`config.mk`:
```
export PLATFORM = asap7
export DESIGN_NAME = rf_arbiter
export DESIGN_NICKNAME = d
export VERILOG_FILES = /design/src/rtl/rf_pkg.sv /design/src/rtl/rr_pick.sv /design/src/rtl/rf_arbiter.sv
export SDC_FILE = /design/constraint.sdc
export NUM_CORES = 1
export LEC_CHECK = 0
export BUFFER_PORTS_ARGS = -buffer_cell BUFx2_ASAP7_75t_R
export CELL_PAD_IN_SITES_DETAIL_PLACEMENT = 0
export CELL_PAD_IN_SITES_GLOBAL_PLACEMENT = 1
export CORE_UTILIZATION = 32
export CORNER = BC
export CTS_CLUSTER_SIZE = 16
export DETAILED_ROUTE_END_ITERATION = 8
export PLACE_DENSITY_LB_ADDON = 0.1
export RECOVER_POWER = 50
export SLEW_MARGIN = 20
export SYNTH_ARGS = -nofsm -noshare
export SYNTH_HDL_FRONTEND = slang
export SYNTH_SLANG_ARGS = --single-unit
```
`constraint.sdc`:
```
# times in ps, capacitances in fF
create_clock -name clk -period 200 [get_ports clk]
set_clock_uncertainty 15 [all_clocks]
set_input_delay 10 -clock clk [delete_from_list [all_inputs] [get_ports clk]]
set_output_delay 10 -clock clk [all_outputs]
set_load 3 [all_outputs]
```
`src/rtl/rf_pkg.sv`:
```
// Shared register-file constants, arbiter state type and round-robin pointer helper.
package rf_pkg;

    localparam int RF_ADDR_W  = 3;
    localparam int RF_DATA_W  = 8;
    localparam int RR_IDX_W   = 2;
    localparam int LOCK_CNT_W = 4;

    typedef enum logic [0:0] {
        ARB    = 1'b0,
        LOCKED = 1'b1
    } rf_arb_state_t;

    // Next round-robin start position after index idx, wrapping at n requesters.
    function automatic logic [RR_IDX_W-1:0] rr_next(input logic [RR_IDX_W-1:0] idx, input int n);
        rr_next = (int'(idx) >= n - 32'sd1) ? {RR_IDX_W{1'b0}}
                                            : idx + {{(RR_IDX_W-1){1'b0}}, 1'b1};
    endfunction

endpackage

```
`src/rtl/rr_pick.sv`:
```
// Combinational round-robin picker: one-hot grant for the first set request at or above ptr.
module rr_pick #(
    parameter int N  = 2,
    parameter int PW = (N > 1) ? $clog2(N) : 1
) (
    input  logic [N-1:0]  req,
    input  logic [PW-1:0] ptr,
    output logic [N-1:0]  gnt
);

    logic [N-1:0] rot_s;
    logic [N-1:0] rot_gnt_s;

    // Rotate so ptr sits at bit 0, isolate the lowest set bit, rotate back.
    always_comb begin
        rot_s     = N'({req, req} >> ptr);
        rot_gnt_s = rot_s & (~rot_s + {{(N-1){1'b0}}, 1'b1});
        gnt       = N'(({rot_gnt_s, rot_gnt_s} << ptr) >> N);
    end

endmodule

```
`src/rtl/rf_arbiter.sv`:
```
// Round-robin arbiter sharing one 8x8 register file between N_REQ requesters,
// with a bounded ownership lock for atomic read-modify-write sequences.
module rf_arbiter
    import rf_pkg::*;
#(
    parameter int N_REQ    = 2,
    parameter int LOCK_MAX = 4
) (
    input  logic                         clk,
    input  logic                         rst_n,
    input  logic [N_REQ-1:0]             req,
    input  logic [N_REQ-1:0]             lock,
    input  logic [N_REQ-1:0]             we,
    input  logic [RF_ADDR_W*N_REQ-1:0]   addr_a,
    input  logic [RF_ADDR_W*N_REQ-1:0]   addr_b,
    input  logic [RF_DATA_W*N_REQ-1:0]   wdata,
    output logic [N_REQ-1:0]             gnt,
    output logic [N_REQ-1:0]             rvalid,
    output logic [RF_DATA_W-1:0]         rdata_a,
    output logic [RF_DATA_W-1:0]         rdata_b,
    output logic                         locked,
    output logic                         lock_timeout,
    output logic [RF_ADDR_W-1:0]         rf_addr_a,
    output logic [RF_ADDR_W-1:0]         rf_addr_b,
    output logic [RF_DATA_W-1:0]         rf_din,
    output logic                         rf_write,
    input  logic [RF_DATA_W-1:0]         rf_dout_a,
    input  logic [RF_DATA_W-1:0]         rf_dout_b
);

    localparam int PW = $clog2(N_REQ);
    localparam logic [LOCK_CNT_W-1:0] LOCK_LIMIT = LOCK_CNT_W'(LOCK_MAX);

    rf_arb_state_t           state_q, state_d;
    logic [PW-1:0]           rr_ptr_q, rr_ptr_d;
    logic [PW-1:0]           owner_q, owner_d;
    logic [LOCK_CNT_W-1:0]   lock_cnt_q, lock_cnt_d;
    logic [N_REQ-1:0]        rvalid_q, rvalid_d;
    logic [RF_DATA_W-1:0]    rdata_a_q, rdata_a_d;
    logic [RF_DATA_W-1:0]    rdata_b_q, rdata_b_d;
    logic                    locked_q, locked_d;
    logic                    lock_timeout_q, lock_timeout_d;

    logic [N_REQ-1:0]        arb_gnt_s;
    logic [N_REQ-1:0]        gnt_s;
    logic [PW-1:0]           gnt_idx_s;
    logic                    any_gnt_s;
    logic                    rd_gnt_s;

    rr_pick #(
        .N  (N_REQ),
        .PW (PW)
    ) u_rr_pick (
        .req (req),
        .ptr (rr_ptr_q),
        .gnt (arb_gnt_s)
    );

    // Grant: round-robin pick in ARB, owner only while LOCKED, nothing during reset.
    always_comb begin
        gnt_s = {N_REQ{1'b0}};
        if (!rst_n) begin
            gnt_s = {N_REQ{1'b0}};
        end else if (state_q == LOCKED) begin
            gnt_s[owner_q] = req[owner_q];
        end else begin
            gnt_s = arb_gnt_s;
        end
    end

    // Encode the one-hot grant into an index for the datapath muxes.
    always_comb begin
        gnt_idx_s = {PW{1'b0}};
        for (int i = 0; i < N_REQ; i++) begin
            gnt_idx_s = gnt_s[i] ? PW'(i) : gnt_idx_s;
        end
        any_gnt_s = |gnt_s;
        rd_gnt_s  = any_gnt_s & ~we[gnt_idx_s];
    end

    // Route the granted requester's address/data onto the rf ports.
    always_comb begin
        if (any_gnt_s) begin
            rf_addr_a = addr_a[gnt_idx_s*RF_ADDR_W +: RF_ADDR_W];
            rf_addr_b = addr_b[gnt_idx_s*RF_ADDR_W +: RF_ADDR_W];
            rf_din    = wdata[gnt_idx_s*RF_DATA_W +: RF_DATA_W];
            rf_write  = we[gnt_idx_s];
        end else begin
            rf_addr_a = {RF_ADDR_W{1'b0}};
            rf_addr_b = {RF_ADDR_W{1'b0}};
            rf_din    = {RF_DATA_W{1'b0}};
            rf_write  = 1'b0;
        end
    end

    // Arbitration state, pointer and lock bookkeeping.
    always_comb begin
        state_d        = state_q;
        rr_ptr_d       = rr_ptr_q;
        owner_d        = owner_q;
        lock_cnt_d     = lock_cnt_q;
        lock_timeout_d = 1'b0;
        case (state_q)
            ARB: begin
                if (any_gnt_s) begin
                    rr_ptr_d = PW'(rr_next(RR_IDX_W'(gnt_idx_s), N_REQ));
                    if (lock[gnt_idx_s]) begin
                        state_d    = LOCKED;
                        owner_d    = gnt_idx_s;
                        lock_cnt_d = 4'd1;
                    end else begin
                        state_d = ARB;
                    end
                end else begin
                    state_d = ARB;
                end
            end
            LOCKED: begin
                // A grant at the limit still completes; the release is forced afterwards.
                if (!req[owner_q] || !lock[owner_q] || (lock_cnt_q == LOCK_LIMIT)) begin
                    state_d        = ARB;
                    rr_ptr_d       = PW'(rr_next(RR_IDX_W'(owner_q), N_REQ));
                    lock_cnt_d     = {LOCK_CNT_W{1'b0}};
                    lock_timeout_d = req[owner_q] & (lock_cnt_q == LOCK_LIMIT);
                end else begin
                    lock_cnt_d = lock_cnt_q + 4'd1;
                end
            end
            default: begin
                state_d    = ARB;
                lock_cnt_d = {LOCK_CNT_W{1'b0}};
            end
        endcase
    end

    // Read return: capture rf outputs on a read grant, otherwise hold the data.
    always_comb begin
        rvalid_d  = rd_gnt_s ? gnt_s : {N_REQ{1'b0}};
        rdata_a_d = rd_gnt_s ? rf_dout_a : rdata_a_q;
        rdata_b_d = rd_gnt_s ? rf_dout_b : rdata_b_q;
        locked_d  = (state_d == LOCKED);
    end

    // State and output registers.
    always_ff @(posedge clk or negedge rst_n) begin
        if (!rst_n) begin
            state_q        <= ARB;
            rr_ptr_q       <= {PW{1'b0}};
            owner_q        <= {PW{1'b0}};
            lock_cnt_q     <= {LOCK_CNT_W{1'b0}};
            rvalid_q       <= {N_REQ{1'b0}};
            rdata_a_q      <= {RF_DATA_W{1'b0}};
            rdata_b_q      <= {RF_DATA_W{1'b0}};
            locked_q       <= 1'b0;
            lock_timeout_q <= 1'b0;
        end else begin
            state_q        <= state_d;
            rr_ptr_q       <= rr_ptr_d;
            owner_q        <= owner_d;
            lock_cnt_q     <= lock_cnt_d;
            rvalid_q       <= rvalid_d;
            rdata_a_q      <= rdata_a_d;
            rdata_b_q      <= rdata_b_d;
            locked_q       <= locked_d;
            lock_timeout_q <= lock_timeout_d;
        end
    end

    assign gnt          = gnt_s;
    assign rvalid       = rvalid_q;
    assign rdata_a      = rdata_a_q;
    assign rdata_b      = rdata_b_q;
    assign locked       = locked_q;
    assign lock_timeout = lock_timeout_q;

endmodule

```
`asap7_excerpts/config.mk`:
```
# Excerpt of asap7/config.mk
# A value set with ?= is a default, which the design's own settings replace.
export DONT_USE_CELLS          = *x1p*_ASAP7* *xp*_ASAP7*
export DONT_USE_CELLS          += SDF* ICG*
export PLACE_DENSITY ?= 0.60
export MIN_ROUTING_LAYER       ?= M2
export MIN_CLK_ROUTING_LAYER   ?= M4
export MAX_ROUTING_LAYER       ?= M7
```
`asap7_excerpts/tech.lef`:
```
# Excerpt of asap7/lef/asap7_tech_1x_201209.lef
LAYER M1
  TYPE ROUTING ;
  DIRECTION VERTICAL ;
  PITCH 0.036 ;
  WIDTH 0.018 ;
END M1
LAYER M2
  TYPE ROUTING ;
  DIRECTION HORIZONTAL ;
  WIDTH 0.018 ;
  PITCH 0.045 0.036 ;
END M2
LAYER M3
  TYPE ROUTING ;
  DIRECTION VERTICAL ;
  PITCH 0.036 ;
  WIDTH 0.018 ;
END M3
LAYER M4
  TYPE ROUTING ;
  DIRECTION HORIZONTAL ;
  PITCH 0.048 ;
  WIDTH 0.024 ;
END M4
LAYER M5
  TYPE ROUTING ;
  DIRECTION VERTICAL ;
  PITCH 0.048 ;
  WIDTH 0.024 ;
END M5
LAYER M6
  TYPE ROUTING ;
  DIRECTION HORIZONTAL ;
  PITCH 0.064 ;
  WIDTH 0.032 ;
END M6
LAYER M7
  TYPE ROUTING ;
  DIRECTION VERTICAL ;
  PITCH 0.064 ;
  WIDTH 0.032 ;
  TYPE ROUTING ;
  DIRECTION VERTICAL ;
END M7
# Excerpt of asap7/lef/asap7sc7p5t_28_R_1x_220121a.lef
SITE asap7sc7p5t
  CLASS CORE ;
  SIZE 0.054 BY 0.270 ;
END asap7sc7p5t
```
`asap7_excerpts/setRC.tcl`:
```
# Excerpt of asap7/setRC.tcl
# Resistance in kohm and capacitance in fF, per um of wire. Final timing uses extracted values instead.
set_layer_rc -layer M2 -resistance 4.62311E-02 -capacitance 1.84542E-01
set_layer_rc -layer M3 -resistance 3.63251E-02 -capacitance 1.53955E-01
set_layer_rc -layer M4 -resistance 2.03083E-02 -capacitance 1.89434E-01
set_layer_rc -layer M5 -resistance 1.93005E-02 -capacitance 1.71593E-01
set_layer_rc -layer M6 -resistance 1.18619E-02 -capacitance 1.76146E-01
set_layer_rc -layer M7 -resistance 1.25311E-02 -capacitance 1.47030E-01
set_wire_rc -signal -resistance 3.23151E-02 -capacitance 1.73323E-01
set_wire_rc -clock -resistance 5.13971E-02 -capacitance 1.44549E-01
```
`asap7_excerpts/cells.lib`:
```
/* Parts of the Liberty data used for synthesis and timing (excerpt, values as in the source). It
   holds, for a selection of cell families, the type with the most instances after synthesis (run
   1). It also covers part of the worst setup path after synthesis (run 1). Some of that path's arcs
   have their delay table, with only the index points near the path's slews and loads. The other
   tables are samples, cut to their first index points. All files have the units and conditions of
   the first. Everything else is left out. */
/* asap7/lib/NLDM/asap7sc7p5t_AO_RVT_FF_nldm_211120.lib.gz */
library (asap7sc7p5t_AO_RVT_FF_nldm_211120) {
  delay_model : table_lookup;
  capacitive_load_unit (1,ff);
  leakage_power_unit : "1pW";
  time_unit : "1ps";
  voltage_unit : "1V";
  nom_temperature : 0;
  nom_voltage : 0.77;
  operating_conditions (PVT_0P77V_0C) {
    process : 1;
    temperature : 0;
    voltage : 0.77;
  }
  lu_table_template (delay_template_7x7_x1) {
    variable_1 : input_net_transition;
    variable_2 : total_output_net_capacitance;
  }
  cell (AO21x1_ASAP7_75t_R) {
    area : 0.08748;
    pin (Y) {
      direction : output;
      function : "(A1 * A2) + (B)";
      max_capacitance : 46.08;
      timing () {
        related_pin : "A1";
        timing_sense : positive_unate;
        timing_type : combinational;
        cell_rise (delay_template_7x7_x1) {
          index_1 ("5, 10, 20");
          index_2 ("1.44, 2.88");
          values ( \
            "14.5756, 18.6417", \
            "15.4555, 19.5162", \
            "16.9478, 21.0517" \
          );
        }
      }
    }
    pin (A1) {
      direction : input;
      capacitance : 0.620008;
    }
    pin (A2) {
      direction : input;
      capacitance : 0.634173;
    }
    pin (B) {
      direction : input;
      capacitance : 0.634463;
    }
  }
}
/* asap7/lib/NLDM/asap7sc7p5t_INVBUF_RVT_FF_nldm_220122.lib.gz */
library (asap7sc7p5t_INVBUF_RVT_FF_nldm_211120) {
  lu_table_template (delay_template_7x7_x1) {
    variable_1 : input_net_transition;
    variable_2 : total_output_net_capacitance;
  }
  cell (BUFx2_ASAP7_75t_R) {
    area : 0.0729;
    pin (Y) {
      direction : output;
      function : "A";
      max_capacitance : 92.16;
      timing () {
        related_pin : "A";
        timing_sense : positive_unate;
        timing_type : combinational;
        cell_fall (delay_template_7x7_x1) {
          index_1 ("20, 40, 80, 160");
          index_2 ("2.88, 5.76, 11.52, 23.04");
          values ( \
            "20.3794, 24.1683, 31.066, 44.5322", \
            "25.2633, 29.1814, 36.1697, 49.6531", \
            "32.0679, 36.0939, 43.2757, 56.7233", \
            "41.5085, 45.8997, 53.2235, 66.7106" \
          );
        }
      }
    }
    pin (A) {
      direction : input;
      capacitance : 0.577042;
    }
  }
  cell (INVx1_ASAP7_75t_R) {
    area : 0.04374;
    leakage_power () {
      value : 32.6162;
    }
    pin (Y) {
      direction : output;
      function : "!A";
      max_capacitance : 46.08;
    }
    pin (A) {
      direction : input;
      capacitance : 0.683716;
    }
  }
  cell (INVx3_ASAP7_75t_R) {
    area : 0.0729;
    pin (Y) {
      direction : output;
      function : "!A";
      max_capacitance : 92.16;
      timing () {
        related_pin : "A";
        timing_sense : negative_unate;
        timing_type : combinational;
        cell_rise (delay_template_7x7_x1) {
          index_1 ("10, 20, 40");
          index_2 ("5.76, 11.52");
          values ( \
            "9.95335, 15.153", \
            "13.0249, 18.538", \
            "17.4437, 24.6843" \
          );
        }
      }
    }
    pin (A) {
      direction : input;
      capacitance : 1.95945;
    }
  }
}
/* asap7/lib/NLDM/asap7sc7p5t_OA_RVT_FF_nldm_211120.lib.gz */
library (asap7sc7p5t_OA_RVT_FF_nldm_211120) {
  power_lut_template (power_template_7x7_x1) {
    variable_1 : input_transition_time;
    variable_2 : total_output_net_capacitance;
  }
  cell (OA21x2_ASAP7_75t_R) {
    area : 0.10206;
    leakage_power () {
      value : 118.393;
    }
    pin (Y) {
      direction : output;
      function : "(A1 * B) + (A2 * B)";
      max_capacitance : 92.16;
      internal_power () {
        related_pin : "B";
        when : "(!A1 * A2)";
        rise_power (power_template_7x7_x1) {
          index_1 ("5, 10, 20");
          index_2 ("1.44, 2.88, 5.76");
          values ( \
            "0.2211, 0.231332, 0.242734", \
            "0.215092, 0.224645, 0.236653", \
            "0.210249, 0.217085, 0.221296" \
          );
        }
      }
    }
    pin (A1) {
      direction : input;
      capacitance : 0.618357;
    }
    pin (A2) {
      direction : input;
      capacitance : 0.64849;
    }
    pin (B) {
      direction : input;
      capacitance : 0.636321;
    }
  }
}
/* asap7/lib/NLDM/asap7sc7p5t_SIMPLE_RVT_FF_nldm_211120.lib.gz */
library (asap7sc7p5t_SIMPLE_RVT_FF_nldm_250407) {
  lu_table_template (delay_template_7x7) {
    variable_1 : input_net_transition;
    variable_2 : total_output_net_capacitance;
  }
  cell (NAND2x1_ASAP7_75t_R) {
    area : 0.08748;
    pin (Y) {
      direction : output;
      function : "(!A) + (!B)";
      max_capacitance : 46.08;
      timing () {
        related_pin : "B";
        timing_sense : negative_unate;
        timing_type : combinational;
        cell_rise (delay_template_7x7) {
          index_1 ("10, 20");
          index_2 ("0.72, 1.44, 2.88");
          values ( \
            "7.80387, 9.91639, 13.8902", \
            "10.0462, 12.84, 17.2648" \
          );
        }
      }
    }
    pin (A) {
      direction : input;
      capacitance : 1.07898;
    }
    pin (B) {
      direction : input;
      capacitance : 1.08055;
    }
  }
}
/* asap7/lib/NLDM/asap7sc7p5t_SEQ_RVT_FF_nldm_220123.lib */
library (asap7sc7p5t_SEQ_RVT_FF_nldm_220123) {
  lu_table_template (delay_template_7x7) {
    variable_1 : input_net_transition;
    variable_2 : total_output_net_capacitance;
  }
  power_lut_template (passive_power_template_7x1) {
    variable_1 : input_transition_time;
  }
  cell (DFFASRHQNx1_ASAP7_75t_R) {
    area : 0.37908;
    leakage_power () {
      value : 190.671;
    }
    pin (QN) {
      direction : output;
      function : "IQN";
      max_capacitance : 46.08;
      timing () {
        related_pin : "CLK";
        timing_sense : non_unate;
        timing_type : rising_edge;
        cell_fall (delay_template_7x7) {
          index_1 ("5, 10");
          index_2 ("1.44, 2.88, 5.76, 11.52");
          values ( \
            "40.4407, 46.7566, 56.3899, 71.9257", \
            "41.9779, 48.2945, 57.9249, 73.4601" \
          );
        }
      }
    }
    pin (CLK) {
      direction : input;
      capacitance : 0.503152;
      internal_power () {
        when : "(!D * !RESETN * !SETN * !QN)";
        rise_power (passive_power_template_7x1) {
          index_1 ("5, 10, 20");
          values ( \
            "0.3345, 0.32966, 0.324972" \
          );
        }
      }
    }
    pin (D) {
      direction : input;
      capacitance : 0.623429;
    }
    pin (RESETN) {
      direction : input;
      capacitance : 0.802909;
    }
    pin (SETN) {
      direction : input;
      capacitance : 1.16446;
    }
    ff (IQN,IQNN) {
      clear : "!SETN";
      clocked_on : "CLK";
      next_state : "!D";
      preset : "!RESETN";
    }
  }
}
```
* Cells and area after synthesis (run 1), for the excerpt's cell types *
cells by type
  cell                           count  area (um2)
  INVx1                          28     1.225
  DFFASRHQNx1                    26     9.856
  OA21x2                         19     1.939
  AO21x1                         9      0.787
  NAND2x1                        6      0.525
  BUFx2                          3      0.219
  INVx3                          1      0.073
  types not in the excerpt (21)  78     8.646
  all cells                      170    23.270

* Worst setup path after synthesis (run 1), arc by arc *
No wires, ideal clock.

start of the path
  path type = flip-flop to flip-flop
  clock arrival at the launching flip-flop = 0.0 ps

arcs
  cell         arc        transitions   slew at the input (ps)  load (fF)  arc delay (ps)  output arrival (ps)
  DFFASRHQNx1  CLK to QN  rise to fall  0.0                     5.00       52.3            52.3
  INVx3        A to Y     fall to rise  36.9                    6.37       17.5            69.8
  AOI211x1     A2 to Y    rise to fall  21.6                    4.46       31.8            101.6
  BUFx2        A to Y     fall to fall  51.8                    6.19       31.7            133.3
  NAND2x1      B to Y     fall to rise  19.5                    1.24       11.9            145.2
  AO21x1       A1 to Y    rise to rise  13.4                    2.79       19.8            165.0
  AO21x1       A2 to Y    rise to rise  19.5                    0.62       15.5            180.6

end of the path
  arrival = 180.6 ps
  data required time = 170.2 ps
  path slack = -10.3 ps

==> reports/results.ini, run 1 <==
[route]
dr.pass1.iters=2
wirelength_um=665
drc=0
dr_wl_m4_um=54
wire_per_inst_um=1.59
vias=2343
drt_iter0_drc=26
vias_per_cell=5.62
wl_m2_um=268
postRouteAntennaNets=0
m3_length_um=293

[global_routing]
gr-total-overflow=0
grt_pass1_vias=2232
grt_start_max_net_pins=17
grt_pass1_wl_um=1000
grt_use_total_pct=6.95

[timing]
rsz0062_at_grt=true
max_freq_mhz=4260
fin_tns_setup_ps=-849
setup_viol=33
post-route-min-period_ps=235
worst_pin_slew_ps=43.4
slew_headroom_pct=86.4
postLayoutSetupSlackWorst_ps=-34.8
finalMaxSlewViolations=0
finalCritPeriodShare_pct=117
hold_viol=0

[clock_network]
max-clock-path-buffers=2
cts_max_level=1
cts_buffers=3
cts.clk_slew.worst_paths_ps=34
cts.sinks=26
cts_tree=done
insertion_delay_ps=38
cts-root-buf=BUFx2

[die]
die_x_um=10.5
die_y_um=10.5
start_util_pct=32.8
core_area_sq_um=71.0
fp-row-count=31
ioPinCount=89
dieArea_sq_um=111

[critical_path]
slowest_delay_ps=48
worstPathArrival_ps=210
cp.required_ps=175
cp_slowest_cell=DFFASRHQNx1
worstPathMaxFanout=8
crit_path_end_kind=output pin
crit_buf_inv=4
crit_chain=BUFx3, INVx3, BUFx6f, OR3x1, AND3x4, AO22x1, BUFx3
path_delay_family=buffers and inverters
path_class=register to output pin
crit_top_cell=BUFx3
ff2ff_setup_slack_ps=-23
start_kind=register

[yosys]
ys_warn_count=1
synthCells=170
synth_top_cell_area_share_pct=42.4
yosys.area.top_type=DFFASRHQNx1
synth_seq_area_share_pct=42.4
yosysUniqueCellTypes=28
netlist_area_sq_um=23.3
synth_area_leaders=DFFASRHQNx1, OA21x2, AO22x1
ys_ff_latch=26
syn_avg_cell_area_sq_um=0.137

[cells_and_area]
syn_to_final_growth_pct=73.2
nets=408
drive_gt1_share_pct=62.3
n_antenna_cell=0

[run_status]
outcome=finished, violations left
violations=setup timing

[hold_path]
hold_class=primary input to register

[pwr]
power.density_nw_per_um2=18000
vdd_drop_max_mv=3.88
leakage_nw=22.8

[placed_design]
place_hpwl_um=468
place_ws_ps=-3.20
io_buffer_count=88
gp_congestion=0.515

[flow_run]
timing.max_cap.violations=0

per-stage QoR:
step                hold WS (ps)  area, sq um  cells  total power [mW]  util, %
CTS                        0.496         38.4    410             0.697     54.1
floorplan                  -21.9         24.4    195             0.459        -
detailed placement        -0.405         33.5    355             0.572     47.2
finish                      1.39         40.3    417             0.724     56.8
global placement          -0.356         33.5    355             0.571     47.2
global route               0.440         40.3    417             0.750     56.8
what timing repair did:
item                                    CTS  global route
pin swaps                                 4             7
hold endpoints to repair                 51             0
setup buffers                             6             4
resized for setup                        29            29
endpoints found under the setup margin   37            34
hold buffers                             45             0
cloned                                    0             3
final timing paths:
| check | startpoint | cells after the start | endpoint |
|---|---|---|---|
| setup / recovery | locked$_DFF_PN0_ | 7 | rf_addr_b[2] |
| hold / removal | lock[1] | 5 | owner_q$_DFFE_PN0P_ |
| setup reg to reg | locked$_DFF_PN0_ | 9 | rdata_b[3]$_DFFE_PN0P_ |
| hold reg to reg | rdata_b[5]$_DFFE_PN0P_ | 2 | rdata_b[5]$_DFFE_PN0P_ |
| max in group asynchronous | rst_n | 5 | rdata_a[0]$_DFFE_PN0P_ |
| min in group asynchronous | rst_n | 5 | lock_cnt_q[0]$_DFFE_PN0P_ |
final cells by class:
| class | instances | area, sq um |
|---|---|---|
| clock inverters | 1 | 0.0729 |
| clock buffers | 3 | 0.219 |
| multi-input cells | 105 | 11.6 |
| repair buffers | 165 | 14.3 |
| inverters | 29 | 1.30 |
| well taps | 62 | 1.81 |
| fillers | 387 | 30.7 |
| flip-flops and latches | 26 | 9.86 |
| tie cells | 26 | 1.14 |
routing by layer:
metal / global-route usage, % / part of all wire [%] / vias up
M7: 0 / 0 / -
M6: 0 / 0 / 0
M5: 3.37 / 7.2 / 0
M4: 2.20 / 8.1 / 54
M3: 13.0 / 44 / 129
M2: 15.6 / 40 / 1234
M1: - / - / 926
cell usage after synthesis:
master and count:
AO221x2 1, INVx3 1, BUFx4f 1, BUFx3 2
OA211x2 1, AND4x1 1, AO21x1 9, NAND2x1 6
AOI211x1 1, OA21x2 19, OAI22x1 1, BUFx2 3
BUFx6f 5, OR3x1 2, INVx1 28, AND3x1 6
TIEHIx1 1, NOR2x2 1, AND2x2 8, NOR3x2 1
AOI21x1 3, AO22x1 14, DFFASRHQNx1 26, OR2x2 2
OR4x1 16, AND2x4 1, NOR2x1 9, OAI21x1 1
registers in the layout (all words and copies together) (netlist names):
register	flops
lock_cnt_q	4
lock_timeout	1
locked	1
owner_q	1
rdata_a	8
rdata_b	8
rr_ptr_q	1
rvalid	2
cell usage in the layout (no fill, tap or decap), types with 3 or more instances in the layout:
cell,Yosys,layout
BUFx2,3,121
INVx1,28,28
DFFASRHQNx1,26,26
TIEHIx1,1,26
BUFx3,2,23
BUFx6f,5,21
OA21x2,19,19
OR4x1,16,16
AO22x2,0,12
AND2x2,8,8
NOR2x1,9,8
AO21x1,9,8
NAND2x1,6,6
AND3x1,6,5
AOI21x1,3,3
power breakdown:
group / internal, mW / total [mW] / switching [mW]
Combinational: 0.209 / 0.391 / 0.182
Clock: 0.0238 / 0.0880 / 0.0642
Sequential: 0.223 / 0.246 / 0.0224
Total: 0.456 / 0.724 / 0.268
kinds of logic after synthesis:
kind of cell / count (synthesis) / share of synthesized area (%)
other cells: 1 / 0.188
compound gates: 50 / 24.2
simple gates: 53 / 22.4
buf+inv: 40 / 10.9
flops: 26 / 42.4
tightest hold or removal path, stage by stage:
cell and delay, ps:
BUFx2 10, BUFx2 13, BUFx2 14, AND3x1 11
AO21x1 12
Note: power is estimated with default switching activity, not from simulation.
==> run 2: changes to the inputs <==
MAX_ROUTING_LAYER = M5   (was not set)
==> run 2 against run 1 <==
Effect of this change:
- the run still ends with setup timing unresolved
- clock power about the same
- largest cell class unchanged
- worst setup slack better by 2.6 ps
- cell area shrank 2.2%
- clock-buffer cell count unchanged
- first-iteration DRC count up 130%
- combinational power shrank 4%
- die area unchanged
- highest routed layer unchanged
==> reports/results.ini, run 2 (synthesis gave the netlist of run 1 again) <==
[critical_path]
r2r-start=locked$_DFF_PN0_  ; unchanged
reg2regPathDepth=7  ; was 9
worstPathArrival_ps=207  ; was 210 ps
crit_path_end=rf_write  ; was rf_addr_b[2]
crit_path_end_kind=output pin  ; unchanged
start_kind=register  ; unchanged
crit_start=locked$_DFF_PN0_  ; unchanged
path_class=register to output pin  ; unchanged
worstPathMaxFanout=4  ; was 8
r2r-end=rdata_a[2]$_DFFE_PN0P_  ; was rdata_b[3]$_DFFE_PN0P_
ff2ff_setup_slack_ps=-25  ; was -23 ps
cp.required_ps=175  ; about the same

[cells_and_area]
n_antenna_cell=0  ; unchanged
final_common_cell=BUFx2  ; unchanged
drive_gt1_share_pct=60.3  ; was 62.3%
syn_to_final_growth_pct=69.4  ; was 73.2%
final_cell_mix=BUFx2, BUFx3, INVx1, DFFASRHQNx1, TIEHIx1  ; was BUFx2, INVx1, DFFASRHQNx1, TIEHIx1, BUFx3
post-route-util_pct=55.6  ; was 56.8%
nets=408  ; unchanged
nFillCells=413  ; was 387
seqCellArea_sq_um=9.86  ; unchanged
multiInputGateArea_sq_um=11.3  ; was 11.6 sq um

[hold_path]
hold_class=primary input to register  ; unchanged

[pwr]
power.density_nw_per_um2=18000  ; about the same
totalPowerFinal_mw=0.709  ; was 0.724 mW
vdd_drop_max_mv=4.27  ; was 3.88 mV
leakage_nw=21.7  ; was 22.8 nW

[clock_network]
cts_max_level=1  ; unchanged
insertion_delay_ps=38  ; about the same
cts.clk_slew.worst_paths_ps=33  ; was 34 ps
max-clock-path-buffers=2  ; unchanged
cts_buffers=3  ; unchanged
cts_tree=done  ; unchanged
cts.sinks=26  ; unchanged
cts-root-buf=BUFx2  ; unchanged

[route]
dr.pass1.iters=3  ; was 2
postRouteAntennaNets=0  ; unchanged
wire_per_inst_um=1.55  ; was 1.59 um
vias_per_cell=5.55  ; was 5.62
drt_iter0_drc=60  ; was 26
wirelength_um=646  ; was 665 um
vias=2313  ; was 2343
drc=0  ; unchanged

[run_status]
outcome=finished, violations left  ; unchanged
violations=setup timing  ; unchanged

[timing]
finalCritPeriodShare_pct=116  ; was 117%
setup_viol=33  ; unchanged
rsz0062_at_grt=true  ; unchanged
max_freq_mhz=4310  ; was 4260 MHz
finalMaxSlewViolations=0  ; unchanged
worst_pin_slew_ps=49.0  ; was 43.4 ps
hold_viol=0  ; unchanged
slew_headroom_pct=84.7  ; was 86.4%
postLayoutSetupSlackWorst_ps=-32.3  ; was -34.8 ps
post-route-min-period_ps=232  ; was 235 ps

[placed_design]
place_hpwl_um=467  ; was 468 um
gp_congestion=0.560  ; was 0.515
io_buffer_count=88  ; unchanged

[die]
die_x_um=10.5  ; unchanged
die_y_um=10.5  ; unchanged
dieArea_sq_um=111  ; unchanged
fp-row-count=31  ; unchanged
core_area_sq_um=71.0  ; unchanged
start_util_pct=32.8  ; unchanged
ioPinCount=89  ; unchanged

[flow_run]
timing.max_cap.violations=0  ; unchanged

[global_routing]
grt_start_max_net_pins=17  ; unchanged
gr-total-overflow=0  ; unchanged
grt_pass1_wl_um=1030  ; was 1000 um
grt_use_total_pct=9.29  ; was 6.95%
grt_pass1_vias=2311  ; was 2232

==> run 2: worst min path at each step <==
stage	start	end	cells past startpoint
3_5_place_dp	rst_n	owner_q$_DFFE_PN0P_	1
6_report	lock[0]	lock_cnt_q[0]$_DFFE_PN0P_	6
3_3_place_gp	rst_n	owner_q$_DFFE_PN0P_	1
4_1_cts	we[1]	rvalid[1]$_DFF_PN0_	6
5_1_grt	rf_dout_b[3]	rdata_b[3]$_DFFE_PN0P_	5
2_1_floorplan	rst_n	lock_cnt_q[0]$_DFFE_PN0P_	0
==> run 2: cell type report <==
class,instances,area share [%]
multi-input combinational,104,28.6
inverter,29,3.33
sequential,26,25.0
clock buffer,3,0.555
clock inverter,1,0.185
timing repair buffer,166,34.8
tap,62,4.59
tie,26,2.88
==> run 2: repair_timing <==
action,4_1_cts,5_1_grt
resized for setup,35,8
setup buffers,9,4
gates cloned,1,0
hold endpoints to repair,51,0
pin swaps,9,13
endpoints found under the setup margin,37,39
hold buffers,47,0
==> run 2: power breakdown <==
part           leakage (nW)  switching, mW  internal (mW)  total [mW]
combinational          18.5          0.175          0.199       0.374
clock                 0.179         0.0645         0.0237      0.0882
sequential             3.03         0.0234          0.223       0.247
total                  21.7          0.263          0.446       0.709
==> run 2: stage by stage <==
step	hold WS [ps]	cells	cell area [sq um]	setup TNS, ps	setup slack [ps]
3_3_place_gp	-0.257	354	33.4	-19.5	-1.52
5_1_grt	5.48	417	39.4	-1067	-41.9
6_report	5.55	417	39.4	-818	-32.3
4_1_cts	5.34	415	39.1	-933	-33.1
2_1_floorplan	-21.9	195	24.4	-107	-9.03
3_5_place_dp	-0.123	354	33.4	-27.0	-2.03
==> run 2: routing by layer <==
metal | global-route usage [%] | wire length (um)
M7 | - | 0
M6 | - | 0
M4 | 1.98 | 54
M5 | 2.87 | 39
M3 | 14.3 | 298
M2 | 15.7 | 254
==> run 2: critical path, stage by stage, from the launching register on <==
cell         delay (ps)
DFFASRHQNx1          60
AND3x1               21
AOI211x1             15
BUFx6f               18
NOR2x2                8
BUFx6f               14
NOR2x2                7
NOR2x1                8
BUFx3                16
==> run 3: changes to the inputs <==
SYNTH_HIERARCHICAL = 1   (was not set)
SYNTH_MINIMUM_KEEP_SIZE = 0   (was not set)
==> run 3 against run 2 <==
Effect of this change:
- the run still ends with setup timing unresolved
- routed wire length rose by 2.9%
- sequential power rose by 28%
- combinational power rose by 87%
- non-clock buffer count rose by 17
- cell area rose by 4.3%
- worst setup slack got worse by 15 ps
- largest cell class unchanged
==> reports/results.ini, run 3 <==
[critical_path]
cp_slowest_cell=DFFASRHQNx1  ; unchanged
crit_buf_inv=3  ; unchanged
worstPathArrival_ps=223  ; was 207 ps
crit_chain=INVx2, OA21x2, AND2x4, AO31x2, NAND2x2, BUFx6f, AND3x1, AO21x2, BUFx6f  ; was AND3x1, AOI211x1, BUFx6f, NOR2x2, BUFx6f, NOR2x2, NOR2x1, BUFx3
start_kind=register  ; unchanged
crit_top_cell=BUFx6f
cp.required_ps=175  ; about the same
crit_start=rr_ptr_q$_DFFE_PN0P_  ; was locked$_DFF_PN0_
slowest_delay_ps=48  ; was 60 ps
worstPathMaxFanout=6  ; was 4
crit_path_end_kind=output pin  ; unchanged
reg2regPathDepth=9  ; was 7
r2r-start=rr_ptr_q$_DFFE_PN0P_  ; was locked$_DFF_PN0_
path_depth=9  ; was 8
path_class=register to output pin  ; unchanged
path_delay_family=compound AO/OA/AOI/OAI gates  ; was flip-flops

[pwr]
power.density_nw_per_um2=26800  ; was 18000 nW/um^2
totalPowerFinal_mw=1.10  ; was 0.709 mW
leakage_nw=23.6  ; was 21.7 nW
vdd_drop_max_mv=6.09  ; was 4.27 mV

[cells_and_area]
nets=437  ; was 408
final_common_cell=BUFx2  ; unchanged
nFillCells=401  ; was 413
n_antenna_cell=0  ; unchanged
drive_gt1_share_pct=58.9  ; was 60.3%
syn_to_final_growth_pct=76.3  ; was 69.4%
final_cell_mix=BUFx2, AND3x1, INVx1, DFFASRHQNx1, TIEHIx1  ; was BUFx2, BUFx3, INVx1, DFFASRHQNx1, TIEHIx1
design_area_sq_um=41.1  ; was 39.4 sq um

[yosys]
yosys.area.top_type=DFFASRHQNx1  ; unchanged
ys.flop_type=DFFASRHQNx1  ; unchanged
synth_top_cell_area_share_pct=42.3  ; was 42.4%
synth_area_leaders=DFFASRHQNx1, AND3x1, AO21x1  ; was DFFASRHQNx1, OA21x2, AO22x1
ys_ff_latch=26  ; unchanged
synthCells=180  ; was 170
syn_avg_cell_area_sq_um=0.130  ; was 0.137 sq um
ys_warn_count=33  ; was 1
yosysUniqueCellTypes=30  ; was 28
async_reset_ff_share_pct=100  ; unchanged
yosysMostFrequentCell=AND3x1  ; was INVx1
synth_seq_area_share_pct=42.3  ; was 42.4%
netlist_area_sq_um=23.3  ; about the same
synth_common_cells=AND3x1, INVx1, AO21x1, DFFASRHQNx1, AO21x2  ; was INVx1, DFFASRHQNx1, OA21x2

[timing]
setup_viol=37  ; was 33
rsz0062_at_grt=true  ; unchanged
slew_headroom_pct=85.5  ; was 84.7%
worst_pin_slew_ps=46.5  ; was 49.0 ps
post-route-min-period_ps=248  ; was 232 ps
finalCritPeriodShare_pct=124  ; was 116%
hold_viol=0  ; unchanged
finalMaxSlewViolations=0  ; unchanged
postLayoutSetupSlackWorst_ps=-47.5  ; was -32.3 ps
max_freq_mhz=4040  ; was 4310 MHz

[die]
core_area_sq_um=71.0  ; unchanged
ioPinCount=89  ; unchanged
die_x_um=10.5  ; about the same
fp-row-count=31  ; unchanged
die_y_um=10.5  ; about the same
dieArea_sq_um=111  ; about the same
start_util_pct=32.9  ; was 32.8%

[hold_path]
holdPathStages=5  ; was 6
hold_path.startpoint=rf_dout_b[2]  ; was lock[0]
hold_class=primary input to register  ; unchanged

[placed_design]
place_hpwl_um=466  ; was 467 um
place_area_sq_um=33.7  ; was 33.4 sq um
gp_congestion=0.564  ; was 0.560
io_buffer_count=88  ; unchanged

[flow_run]
timing.max_cap.violations=0  ; unchanged

[global_routing]
grt_use_total_pct=9.58  ; was 9.29%
grt_pass1_vias=2440  ; was 2311
grt_pass1_wl_um=1060  ; was 1030 um
grt_start_max_net_pins=18  ; was 17
gr-total-overflow=0  ; unchanged

[run_status]
violations=setup timing  ; unchanged
outcome=finished, violations left  ; unchanged

[clock_network]
cts.clk_slew.worst_paths_ps=33  ; about the same
cts_tree=done  ; unchanged
cts_buffers=3  ; unchanged
cts_max_level=1  ; unchanged
max-clock-path-buffers=2  ; unchanged
insertion_delay_ps=38  ; about the same
cts.sinks=26  ; unchanged
cts-root-buf=BUFx2  ; unchanged

[route]
vias=2414  ; was 2313
wire_per_inst_um=1.49  ; was 1.55 um
drc=0  ; unchanged
dr.pass1.iters=2  ; was 3
vias_per_cell=5.41  ; was 5.55
postRouteAntennaNets=0  ; unchanged
wirelength_um=665  ; was 646 um
drt_iter0_drc=32  ; was 60

-- run 3: changes by cell type after synthesis, moves of 4 or more --
cell / change
AO21x1: +17
AO22x1: -14
OR4x1: -14
OA21x2: -17
NOR2x1: -4
AO21x2: +10
AND3x1: +30
INVx1: +4
AND2x2: -5
-- run 3: kinds of logic after synthesis --
group,after synthesis,share of synthesized area (%)
AND/OR/NAND/NOR,56,22.3
AO/OA/AOI/OAI,52,23.1
buffers and inverters,45,12.1
flip-flops,26,42.3
other,1,0.188
-- run 3: final timing paths --
path | to | slack, ps
max | rf_din[0] | -48
min | rdata_b[2]$_DFFE_PN0P_ | 1
max reg2reg | rdata_b[3]$_DFFE_PN0P_ | -33
min reg2reg | lock_cnt_q[1]$_DFFE_PN0P_ | 40
max in group asynchronous | rdata_b[0]$_DFFE_PN0P_ | 142
min in group asynchronous | rdata_b[5]$_DFFE_PN0P_ | 2
-- run 3: cell type report --
type	count	area [sq um]	share of cell area (%)
clock buffer	3	0.219	0.532
timing repair inverter	1	0.0875	0.213
clock inverter	1	0.0729	0.177
tie	26	1.14	2.77
timing repair buffer	183	15.2	37.0
multi-input combinational	109	11.0	26.8
sequential	26	9.86	24.0
tap	62	1.81	4.40
inverter	35	1.71	4.15
-- run 3: worst register-to-register path, stage delays in order (launching register included) --
cell and delay, ps:
DFFASRHQNx1 48, INVx2 7, OA21x2 19, AND2x4 14
AO31x2 17, BUFx3 16, NAND3x1 27, BUFx6f 24
AND3x1 23, AO21x2 12
-- run 3: metal layers --
metal / wire length, um / global-route usage [%] / vias up
M6: 0 / - / 0
M7: 0 / - / -
M1: - / - / 985
M5: 55 / 3.10 / 0
M4: 44 / 2.61 / 65
M3: 328 / 15.4 / 140
M2: 236 / 14.7 / 1224
-- run 3: power breakdown --
group          leakage, nW  total [mW]  internal (mW)  switching (mW)
Clock                0.179      0.0858         0.0237          0.0621
Sequential            2.90       0.315          0.282          0.0332
Combinational         20.5       0.700          0.376           0.323
-- run 3: timing repair --
action	in CTS	in global routing
endpoints found under the hold margin	47	1
setup buffers	5	3
endpoints found under the setup margin	33	37
cloned	4	1
pin swaps	25	2
hold buffers	64	1
gates resized for setup	41	5
-- run 3: per-stage QoR --
| step | worst slack (ps) | TNS [ps] | instances | hold slack [ps] | utilization [%] |
|---|---|---|---|---|---|
| 5_1_grt | -53.8 | -1474 | 446 | 0.158 | 57.9 |
| 3_5_place_dp | -16.4 | -332 | 364 | 9.15 | 47.4 |
| 4_1_cts | -49.2 | -1292 | 441 | 0.318 | 57.3 |
| 2_1_floorplan | -24.5 | -289 | 205 | -21.9 | - |
| 3_3_place_gp | -13.9 | -267 | 364 | 9.11 | 47.4 |
| 6_report | -47.5 | -1285 | 446 | 1.17 | 57.9 |
